## src/rtl/mc_ctrl.sv

```systemverilog
// Multicycle MIPS-subset control FSM driving datapath strobes and mux selects.
// Latency: outputs are registered Moore decodes of state; FETCH ir_write/pc_write gated by ready same cycle.
// Backpressure: FETCH, MEMRD and MEMWR hold until ready (mem_ready when WAIT_MEM=1, else always ready).
module mc_ctrl #(
    parameter bit WAIT_MEM  = 1'b1,
    parameter int ALUCTRL_W = 3,
    parameter int CNT_W     = 16
) (
    input  logic                 clk,
    input  logic                 rst_n,
    input  logic [5:0]           op,
    input  logic [5:0]           funct,
    input  logic                 zero,
    input  logic                 mem_ready,
    output logic                 pc_write,
    output logic                 pc_write_cond,
    output logic                 ir_write,
    output logic                 i_or_d,
    output logic                 mem_read,
    output logic                 mem_write,
    output logic                 reg_write,
    output logic                 alu_src_a,
    output logic [1:0]           reg_dst,
    output logic [1:0]           mem_to_reg,
    output logic [1:0]           alu_src_b,
    output logic [1:0]           pc_source,
    output logic [ALUCTRL_W-1:0] alu_ctrl,
    output logic [3:0]           state,
    output logic                 illegal,
    output logic [CNT_W-1:0]     instr_cnt
);

    localparam logic [5:0] OP_RTYPE = 6'h00;
    localparam logic [5:0] OP_ORI   = 6'h0D;
    localparam logic [5:0] OP_LW    = 6'h23;
    localparam logic [5:0] OP_SW    = 6'h2B;
    localparam logic [5:0] OP_BEQ   = 6'h04;
    localparam logic [5:0] OP_JAL   = 6'h03;
    localparam logic [5:0] FN_ADDU  = 6'h21;
    localparam logic [5:0] FN_SUBU  = 6'h23;

    localparam logic [1:0] ALU_ADD = 2'd0;
    localparam logic [1:0] ALU_SUB = 2'd1;
    localparam logic [1:0] ALU_OR  = 2'd2;

    typedef enum logic [3:0] {
        S_FETCH  = 4'd0,
        S_DECODE = 4'd1,
        S_MEMADR = 4'd2,
        S_MEMRD  = 4'd3,
        S_MEMWB  = 4'd4,
        S_MEMWR  = 4'd5,
        S_RTEX   = 4'd6,
        S_RTWB   = 4'd7,
        S_ORIEX  = 4'd8,
        S_ORIWB  = 4'd9,
        S_BEQ    = 4'd10,
        S_JAL    = 4'd11,
        S_TRAP   = 4'd12
    } state_t;

    // fetch marks FETCH; its ir_write/pc_write strobes are qualified by ready downstream.
    typedef struct packed {
        logic       fetch;
        logic       pc_write;
        logic       pc_write_cond;
        logic       i_or_d;
        logic       mem_read;
        logic       mem_write;
        logic       reg_write;
        logic       alu_src_a;
        logic [1:0] reg_dst;
        logic [1:0] mem_to_reg;
        logic [1:0] alu_src_b;
        logic [1:0] pc_source;
        logic [1:0] alu_op;
    } ctl_t;

    function automatic ctl_t decode(input state_t s, input logic [5:0] fn);
        ctl_t c;
        c = '0;
        case (s)
            S_FETCH: begin
                c.fetch     = 1'b1;
                c.mem_read  = 1'b1;
                c.alu_src_b = 2'b01;
                c.alu_op    = ALU_ADD;
            end
            S_DECODE: begin
                c.alu_src_b = 2'b11;
                c.alu_op    = ALU_ADD;
            end
            S_MEMADR: begin
                c.alu_src_a = 1'b1;
                c.alu_src_b = 2'b10;
                c.alu_op    = ALU_ADD;
            end
            S_MEMRD: begin
                c.mem_read = 1'b1;
                c.i_or_d   = 1'b1;
            end
            S_MEMWB: begin
                c.reg_write  = 1'b1;
                c.mem_to_reg = 2'b01;
                c.reg_dst    = 2'b00;
            end
            S_MEMWR: begin
                c.i_or_d    = 1'b1;
                c.mem_write = 1'b1;
            end
            S_RTEX: begin
                c.alu_src_a = 1'b1;
                c.alu_src_b = 2'b00;
                c.alu_op    = (fn == FN_SUBU) ? ALU_SUB : ALU_ADD;
            end
            S_RTWB: begin
                c.reg_write = 1'b1;
                c.reg_dst   = 2'b01;
            end
            S_ORIEX: begin
                c.alu_src_a = 1'b1;
                c.alu_src_b = 2'b10;
                c.alu_op    = ALU_OR;
            end
            S_ORIWB: begin
                c.reg_write = 1'b1;
                c.reg_dst   = 2'b00;
            end
            S_BEQ: begin
                c.alu_src_a     = 1'b1;
                c.alu_op        = ALU_SUB;
                c.pc_write_cond = 1'b1;
                c.pc_source     = 2'b01;
            end
            S_JAL: begin
                c.pc_write   = 1'b1;
                c.pc_source  = 2'b10;
                c.reg_write  = 1'b1;
                c.reg_dst    = 2'b10;
                c.mem_to_reg = 2'b10;
            end
            default: ;
        endcase
        return c;
    endfunction

    state_t           state_q;
    state_t           state_nxt;
    ctl_t             ctl_q;
    logic             illegal_q;
    logic [CNT_W-1:0] cnt_q;
    logic             ready;
    logic             retire;
    logic             fetch_go;

    assign ready = WAIT_MEM ? mem_ready : 1'b1;

    always_comb begin
        state_nxt = state_q;
        retire    = 1'b0;
        case (state_q)
            S_FETCH:  if (ready) state_nxt = S_DECODE;
            S_DECODE: begin
                case (op)
                    OP_LW, OP_SW: state_nxt = S_MEMADR;
                    OP_RTYPE:     state_nxt = (funct == FN_ADDU || funct == FN_SUBU) ? S_RTEX : S_TRAP;
                    OP_ORI:       state_nxt = S_ORIEX;
                    OP_BEQ:       state_nxt = S_BEQ;
                    OP_JAL:       state_nxt = S_JAL;
                    default:      state_nxt = S_TRAP;
                endcase
            end
            // IR is stable across the instruction, so op is simply re-examined here.
            S_MEMADR: begin
                if (op == OP_LW)      state_nxt = S_MEMRD;
                else if (op == OP_SW) state_nxt = S_MEMWR;
                else                  state_nxt = S_TRAP;
            end
            S_MEMRD:  if (ready) state_nxt = S_MEMWB;
            S_MEMWB: begin
                state_nxt = S_FETCH;
                retire    = 1'b1;
            end
            S_MEMWR: begin
                if (ready) begin
                    state_nxt = S_FETCH;
                    retire    = 1'b1;
                end
            end
            S_RTEX:   state_nxt = S_RTWB;
            S_ORIEX:  state_nxt = S_ORIWB;
            S_RTWB, S_ORIWB, S_BEQ, S_JAL: begin
                state_nxt = S_FETCH;
                retire    = 1'b1;
            end
            S_TRAP:   state_nxt = S_TRAP;
            default:  state_nxt = S_FETCH;
        endcase
    end

    always_ff @(posedge clk or negedge rst_n) begin
        if (!rst_n) begin
            state_q   <= S_FETCH;
            ctl_q     <= decode(S_FETCH, 6'h00);
            illegal_q <= 1'b0;
            cnt_q     <= '0;
        end else begin
            state_q <= state_nxt;
            ctl_q   <= decode(state_nxt, funct);
            if (state_nxt == S_TRAP) illegal_q <= 1'b1;
            if (retire) cnt_q <= cnt_q + CNT_W'(1);
        end
    end

    // rst_n qualifies the fetch strobes so nothing is written while reset is held.
    assign fetch_go      = ctl_q.fetch & ready & rst_n;
    assign ir_write      = fetch_go;
    assign pc_write      = ctl_q.pc_write | fetch_go;
    assign pc_write_cond = ctl_q.pc_write_cond;
    assign i_or_d        = ctl_q.i_or_d;
    assign mem_read      = ctl_q.mem_read;
    assign mem_write     = ctl_q.mem_write;
    assign reg_write     = ctl_q.reg_write;
    assign alu_src_a     = ctl_q.alu_src_a;
    assign reg_dst       = ctl_q.reg_dst;
    assign mem_to_reg    = ctl_q.mem_to_reg;
    assign alu_src_b     = ctl_q.alu_src_b;
    assign pc_source     = ctl_q.pc_source;
    assign alu_ctrl      = ALUCTRL_W'(ctl_q.alu_op);
    assign state         = state_q;
    assign illegal       = illegal_q;
    assign instr_cnt     = cnt_q;

endmodule

```

## config.mk

```make
export PLATFORM = ihp-sg13g2
export DESIGN_NAME = mc_ctrl
export DESIGN_NICKNAME = d
export VERILOG_FILES = /design/src/rtl/mc_ctrl.sv
export SDC_FILE = /design/constraint.sdc
export NUM_CORES = 1
export LEC_CHECK = 0
export BUFFER_PORTS_ARGS = -buffer_cell sg13g2_buf_2
export CAP_MARGIN = 30
export CELL_PAD_IN_SITES_DETAIL_PLACEMENT = 0
export CELL_PAD_IN_SITES_GLOBAL_PLACEMENT = 1
export CORE_ASPECT_RATIO = 0.9
export CORE_MARGIN = 22
export CORE_UTILIZATION = 44
export CTS_BUF_LIST = sg13g2_buf_8
export CTS_CLUSTER_SIZE = 4
export DETAILED_ROUTE_END_ITERATION = 12
export PLACE_DENSITY = 0.83
export SETUP_SLACK_MARGIN = 0.4
export SLEW_MARGIN = 25
export SYNTH_ARGS = -nofsm -noshare
export SYNTH_HDL_FRONTEND = slang
export SYNTH_SLANG_ARGS = --single-unit
```

## constraint.sdc

```tcl
create_clock -name clk -period 2.6 [get_ports clk]
set_clock_uncertainty 0.05 [all_clocks]
set_input_delay 0.39 -clock clk [delete_from_list [all_inputs] [get_ports clk]]
set_output_delay 0.39 -clock clk [all_outputs]
set_load 0.1 [all_outputs]
```

==> qor.txt, run 1 <==
run status: completed
DR pass1 iterations: 4
Pwr Density: 554 nW/µm²
Worst Hold Margin: 225 ps
IO Count: 56
Syn Std Cell Area: 3340 µm²
main combinational cell family by area after synthesis: simple AND/OR/NAND/NOR gates
Cell variety after synth: 32
Post-synth top flop: dfrbpq_1
Vias: 1527
Final Slew Violations: 0
Die H: 127 µm
cts hold-fix bufs: 0
Reg clk slew, reported paths: 30 ps
number of fill cells in the layout: 411
Root Driver: buf_8
Mapped Avg Cell Area: 16.4 µm²
initial core utilization: 0.459
Vias/cell: 5.74
crit path time final: 1700 ps
die area: 17200 µm²
DRC: 0
Max Freq: 590 MHz
CTS tree: done
WHS Path Cells: 1
nets: 279
Tap Count: 0
Tot Pwr: 2.22 mW
most common cell in the netlist: dfrbpq_1
Num CTS Buffers: 9
RSZ-0062 raised after global routing: no
total grt overflow: 0
Routed WL: 6330 µm
top post-synthesis cells by area: dfrbpq_1 (51%), xnor2_1 (5.7%), nand3_1 (3.8%), inv_1 (3.1%), nor2_1 (3.0%)
Largest register FFs: 16
max-fanout violation count: 0
hold crit path type: flop to flop
Sinks on Clock Net: 35
kind of end point of the critical path: flop
fin area: 4010 µm²
post-synth top area share: 0.514
crit-path max FO: 8
Synth area leader: dfrbpq_1
Resized Gates After CTS: 0
r2r worst-path depth: 7
initial DRC count: 74
Clock Path Buffers: 2
syn nets: 219
yosys warns: 1
detailed placement HPWL: 5120 µm
Final ANT Viol Nets: 0
hold path start: instr_cnt[15]
antenna cells: 0
Leak: 225 nW
std cell rows: 21
Core ar.: 7280 µm²
I/O Buffers: 53
die width: 136 µm
critical path launch point: state[0]
Cell Area, Placed: 3770 µm²
Slew @ Worst Pin: 506 ps
post-synthesis compound-gate area fraction: 0.0826
FF-to-FF End: instr_cnt[15]
initial antenna violation count: 0
list of most frequent post-synthesis cells: dfrbpq_1 (35), inv_1 (19), nand3_1 (14), nor2_1 (14)
Tcrit/Tclk final: 0.652
Simple-Gate Fraction of Synth Area: 0.251
Setup TNS Final: 0 ps
crit start category: flop
Mapped Cells: 203
final hold vios: 0
MaxCap Viol Count: 0
Layout Utilization: 0.551
first-pass GRT wire length: 10000 µm
Setup Viol. Count Final: 0
Clock Latency Late Sink: 170 ps
P&R area growth vs syn: 20.2%
WHS Endpoint: instr_cnt[15]
Max-slew headroom: 0.798
GP Congestion: 0.491
global-route usage over all layers: 0.0538
VDD IR max: 0.00452 V
post-synthesis xor/xnor area fraction: 0.0739
CP arrival: 1700 ps
CP Class: flop to flop
vias in the first global route: 1581
worst flop-to-flop path startpoint: state[0]
Yosys reg bits: 35
reg2reg setup slack: 900 ps
routed length per placed instance: 23.8 µm
ratio of cells with drive above 1 in the final layout: 0.252
Seq/Total Area, Yosys: 0.514
Worst EP required: 2600 ps
Setup Buffers After CTS: 0
H-tree Lvls: 3
multiplexer share of the synthesized area: 0.00543
pin count of the biggest net entering global routing: 9
-- stage by stage --
step / setup WS [ps] / std cells
3_5_place_dp: 766 / 252
2_1_floorplan: 710 / 203
3_3_place_gp: 736 / 252
6_report: 904 / 266
5_1_grt: 796 / 266
4_1_cts: 920 / 266
-- layer usage --
metal,global-route usage,routed length [µm],vias up
Metal4,0,81,0
Metal1,-,-,838
Metal3,0.0828,2780,23
Metal5,0,0,-
Metal2,0.139,3470,666
-- cell families after synthesis --
| group | after synthesis |
|---|---|
| and+or+nand+nor | 89 |
| DFF | 35 |
| buffers and inverters | 34 |
| AOI/OAI and AO/OA | 26 |
| xor gates and xnor gates | 17 |
| muxes | 1 |
| other | 1 |
-- final cells by class --
cell class	count	area, µm²	share of cell area
inverter	19	103	0.0258
clock buffer	9	212	0.0529
sequential	35	1710	0.427
clock inverter	5	27.2	0.00678
multi-input combinational	133	1390	0.346
tie	1	7.26	0.00181
timing repair buffer	64	561	0.140
-- power by group --
part | switching, mW | internal (mW) | total (mW)
clock | 0.144 | 0.259 | 0.403
combinational | 0.647 | 0.214 | 0.861
sequential | 0.0564 | 0.904 | 0.960
-- cell usage in the layout (no fill, tap or decap), types with 6 or more instances in the layout --
cell type	instances
nand4_1	8
a21o_1	6
inv_1	24
o21ai_1	10
nor3_1	9
nand3_1	14
nor2_1	14
dfrbpq_1	35
nand2_1	13
xnor2_1	13
buf_1	11
a21oi_1	6
buf_8	9
buf_2	53
-- how the worst max path moves through the flow --
stage                     to  slack, ps
2_1_floorplan       pc_write        710
3_5_place_dp    alu_src_b[1]        770
5_1_grt        instr_cnt[10]        800
6_report       instr_cnt[15]        900
3_3_place_gp    alu_src_b[1]        740
4_1_cts        instr_cnt[15]        920
-- critical path, stage by stage, from the launching register on --
cell      delay [ps]
dfrbpq_1         200
buf_1            160
nand2b_2         140
a21o_2           120
nand4_1          320
nor4_2           290
nand4_1          180
xnor2_1          110
No activity file was read; power rests on OpenSTA's default activity.
==> run 2: changes to the inputs <==
CORE_UTILIZATION = 42   (was 44)
PLACE_DENSITY = 0.8   (was 0.83)
clock period = 1.7 ns   (was 2.6 ns; I/O delays follow)
==> qor.txt, run 2 (synthesis results as in run 1) <==
detailed placement HPWL: 5240 µm
Final Slew Violations: 0
Clock Path Buffers: 2
nets: 302
Vias/cell: 5.53
cts hold-fix bufs: 0
DRC: 0
Num CTS Buffers: 9
Tot Pwr: 3.69 mW
Tap Count: 0
crit-path max FO: 8
commonest non-fill, non-tap cell in the layout: buf_2
Max-slew headroom: 0.903
reg2reg setup slack: 390 ps
fin area: 4440 µm²
Slew @ Worst Pin: 244 ps
Leak: 235 nW
Routed WL: 6820 µm
routed length per placed instance: 23.4 µm
Setup Viol. Count Final: 0
Max Freq: 763 MHz
Metal2 Usage GRT: 0.138
antenna cells: 0
crit path time final: 1310 ps
Metal4 Use GR: 0
Vias: 1608
P&R area growth vs syn: 33.0%
kind of end point of the critical path: flop
die area: 17700 µm²
Sinks on Clock Net: 35
most frequent cells in the layout: buf_2 (58), dfrbpq_1 (27), inv_1 (25)
Pwr Density: 832 nW/µm²
Core ar.: 7780 µm²
CP arrival: 1300 ps
H-tree Lvls: 3
first-pass GRT wire length: 10500 µm
I/O Buffers: 53
critical path launch point: state[0]
Root Driver: buf_8
Most Used Layer, Global Route: Metal2
Worst EP required: 1690 ps
worst flop-to-flop path startpoint: state[0]
crit start category: flop
MaxCap Viol Count: 0
Worst path max stage delay: 200 ps
global-route usage over all layers: 0.0533
Reg clk slew, reported paths: 30 ps
WHS Endpoint: instr_cnt[15]
IO Count: 56
RSZ-0062 raised after global routing: yes
Die H: 129 µm
Clock Latency Late Sink: 160 ps
Layout Utilization: 0.570
hold path start: instr_cnt[15]
initial core utilization: 0.429
die width: 138 µm
Metal3 wire len: 2920 µm
CP Class: flop to flop
FF-to-FF End: instr_cnt[5]
Setup TNS Final: 0 ps
std cell rows: 22
final hold vios: 0
r2r worst-path depth: 8
hold crit path type: flop to flop
Final ANT Viol Nets: 0
CP max stage cell: dfrbpq_2
Tcrit/Tclk final: 0.770
wire length on Metal4: 115 µm
run status: completed
vias in the first global route: 1680
initial antenna violation count: 0
Metal3 Usage GRT: 0.0832
CP Buf/Inv Count: 2
Cell Area, Placed: 3880 µm²
CTS tree: done
DRT Metal2 WL: 3780 µm
CP most frequent cell: nand4_1
CP delay by family, top: simple AND/OR/NAND/NOR gates
Largest register FFs: 16
pin count of the biggest net entering global routing: 9
max-fanout violation count: 0
crit path cell chain: buf_8 -> or2_1 -> a21o_1 -> nand4_1 -> buf_2 -> nor2_2 -> nand4_1 -> xnor2_1
VDD IR max: 0.0132 V
DR pass1 iterations: 4
initial DRC count: 102
total grt overflow: 0
WHS Path Cells: 1
GP Congestion: 0.514
Worst Hold Margin: 229 ps
ratio of cells with drive above 1 in the final layout: 0.364
## run 2: final cells by class
type                       count  area [µm²]
clock inverter                 7        38.1
multi-input combinational    133        1460
clock buffer                   9         212
timing repair buffer          87         885
tie                            1        7.26
sequential                    35        1730
inverter                      19         105
fill                         453        3340
## run 2: worst max path at each step
stage | to | cells after the start
after floorplan | instr_cnt[15] | 6
after global placement | alu_src_b[1] | 7
after detailed placement | alu_src_b[1] | 7
after CTS | instr_cnt[13] | 9
after global routing | alu_ctrl[1] | 9
final | instr_cnt[5] | 8
## run 2: power by group
group | total, mW | internal (mW) | switching (mW)
Clock | 0.620 | 0.400 | 0.219
Sequential | 1.49 | 1.40 | 0.0920
Combinational | 1.58 | 0.524 | 1.06
## run 2: layer usage
layer	vias up	share of wire
Metal1	876	-
Metal2	704	0.55
Metal3	28	0.43
Metal4	0	0.017
Metal5	-	0
## run 2: per-stage QoR
stage / setup slack (ps) / cells
after floorplan: 148 / 203
after global placement: 169 / 255
after detailed placement: 160 / 255
after CTS: 369 / 283
after global routing: 302 / 291
final: 390 / 291
## run 2: what timing repair did
action,CTS,global route
setup endpoints to repair,21,23
resized for setup,15,16
endpoints found under the hold margin,0,0
pin swaps,11,13
setup buffers,12,8
==> run 3: changes to the inputs <==
clock period = 1.3 ns   (was 1.7 ns; I/O delays follow)
==> qor.txt, run 3 (synthesis results as in run 1) <==
run status: finished, violations left
violated checks: setup timing
Leak: 207 nW
DR pass1 iterations: 4
Final Slew Violations: 0
initial DRC count: 132
crit start category: flop
Max-slew headroom: 0.903
crit-path max FO: 3
Pwr Density: 1000 nW/µm²
register area: 1730 µm²
kind of end point of the critical path: flop
H-tree Lvls: 3
dpl ws: -79.2 ps
Reg clk slew, reported paths: 30 ps
max-fanout violation count: 0
VDD IR max: 0.00987 V
die width: 138 µm
Slew @ Worst Pin: 244 ps
Clock Path Buffers: 2
multi-input logic area: 1470 µm²
first-pass GRT wire length: 11200 µm
Die H: 129 µm
commonest non-fill, non-tap cell in the layout: buf_2
hold crit path type: input port to flop
Core ar.: 7780 µm²
nets: 343
total grt overflow: 0
Vias: 1765
Final ANT Viol Nets: 0
antenna cells: 0
DRC: 0
Max Freq: 757 MHz
MaxCap Viol Count: 0
Worst Hold Margin: 219 ps
CTS tree: done
CP Class: flop to flop
pin count of the biggest net entering global routing: 9
Worst EP required: 1300 ps
IO Count: 56
Sinks on Clock Net: 35
Clock Latency Late Sink: 170 ps
worst setup margin: -20.3 ps
vias in the first global route: 1841
initial core utilization: 0.429
Routed WL: 7580 µm
number of fill cells in the layout: 387
I/O Buffers: 53
P&R area growth vs syn: 55.7%
global-route usage over all layers: 0.0575
Num CTS Buffers: 9
routed length per placed instance: 22.8 µm
Root Driver: buf_8
final hold vios: 0
most frequent cells in the layout: buf_2 (56), buf_1 (48), dfrbpq_1 (26)
GP Congestion: 0.534
Tap Count: 0
initial antenna violation count: 0
Vias/cell: 5.32
std cell rows: 22
Largest register FFs: 16
CP arrival: 1320 ps
crit path time final: 1320 ps
detailed placement HPWL: 5510 µm
RSZ-0062 raised after global routing: yes
Setup Viol. Count Final: 5
ratio of cells with drive above 1 in the final layout: 0.386
Tcrit/Tclk final: 1.02
die area: 17700 µm²
run 3: changes by cell type in the layout (fill, tap and decap cells not counted), sizes merged:
cell,before,now
buf,96,137
run 3: routing by layer:
metal   routed length [µm]  global-route usage  vias to the layer above
Metal1                   -                   -                      961
Metal2                4220               0.150                      772
Metal3                3240              0.0887                       32
Metal4                 116                   0                        0
Metal5                   0                   0                        -
run 3: final cells by class:
class / count / share of cell area
Multi-Input combinational cell: 133 / 0.283
Clock inverter: 7 / 0.00733
Inverter: 19 / 0.0290
Timing Repair Buffer: 128 / 0.305
Tie cell: 1 / 0.00140
Sequential cell: 35 / 0.333
Clock buffer: 9 / 0.0408
run 3: path summary, 6_finish.rpt:
path,slack [ps],cells after the start,endpoint,start
setup reg to reg,-20,7,instr_cnt[13],instr_cnt[5]
setup / recovery,-20,7,instr_cnt[13],instr_cnt[5]
min in group asynchronous,250,1,instr_cnt[14],rst_n
max in group asynchronous,530,3,instr_cnt[2],rst_n
hold reg to reg,230,1,instr_cnt[15],instr_cnt[15]
hold / removal,220,4,alu_ctrl[0],funct[1]
run 3: metrics by stage:
stage | cells | setup TNS (ps) | utilization | power [mW] | instance area (µm²)
after floorplan | 203 | -3250 | - | 3.34 | 3410
after global placement | 293 | -313 | 0.544 | 3.87 | 4230
after detailed placement | 293 | -477 | 0.544 | 3.88 | 4230
after CTS | 319 | 0 | 0.620 | 4.93 | 4820
after global routing | 332 | -1240 | 0.668 | 5.43 | 5200
final | 332 | -42.4 | 0.668 | 5.21 | 5200
run 3: timing repair:
action | CTS | global route
resized for setup | 39 | 39
hold buffers | 0 | 0
pin swaps | 21 | 14
setup buffers | 10 | 13
setup endpoints to repair | 39 | 46
run 3: critical path, cell delays in order, from the launching register on:
cell and delay, ps:
dfrbpq_2 200, and3_1 150, and4_1 230, nand2_2 110
nor4_2 190, buf_2 130, nand2_2 50, xnor2_1 90
run 3: where the power goes:
group          total (mW)  switching [mW]  internal, mW
combinational        2.44            1.49         0.951
sequential           1.96           0.129          1.83
clock               0.814           0.291         0.523
total                5.21            1.91          3.30
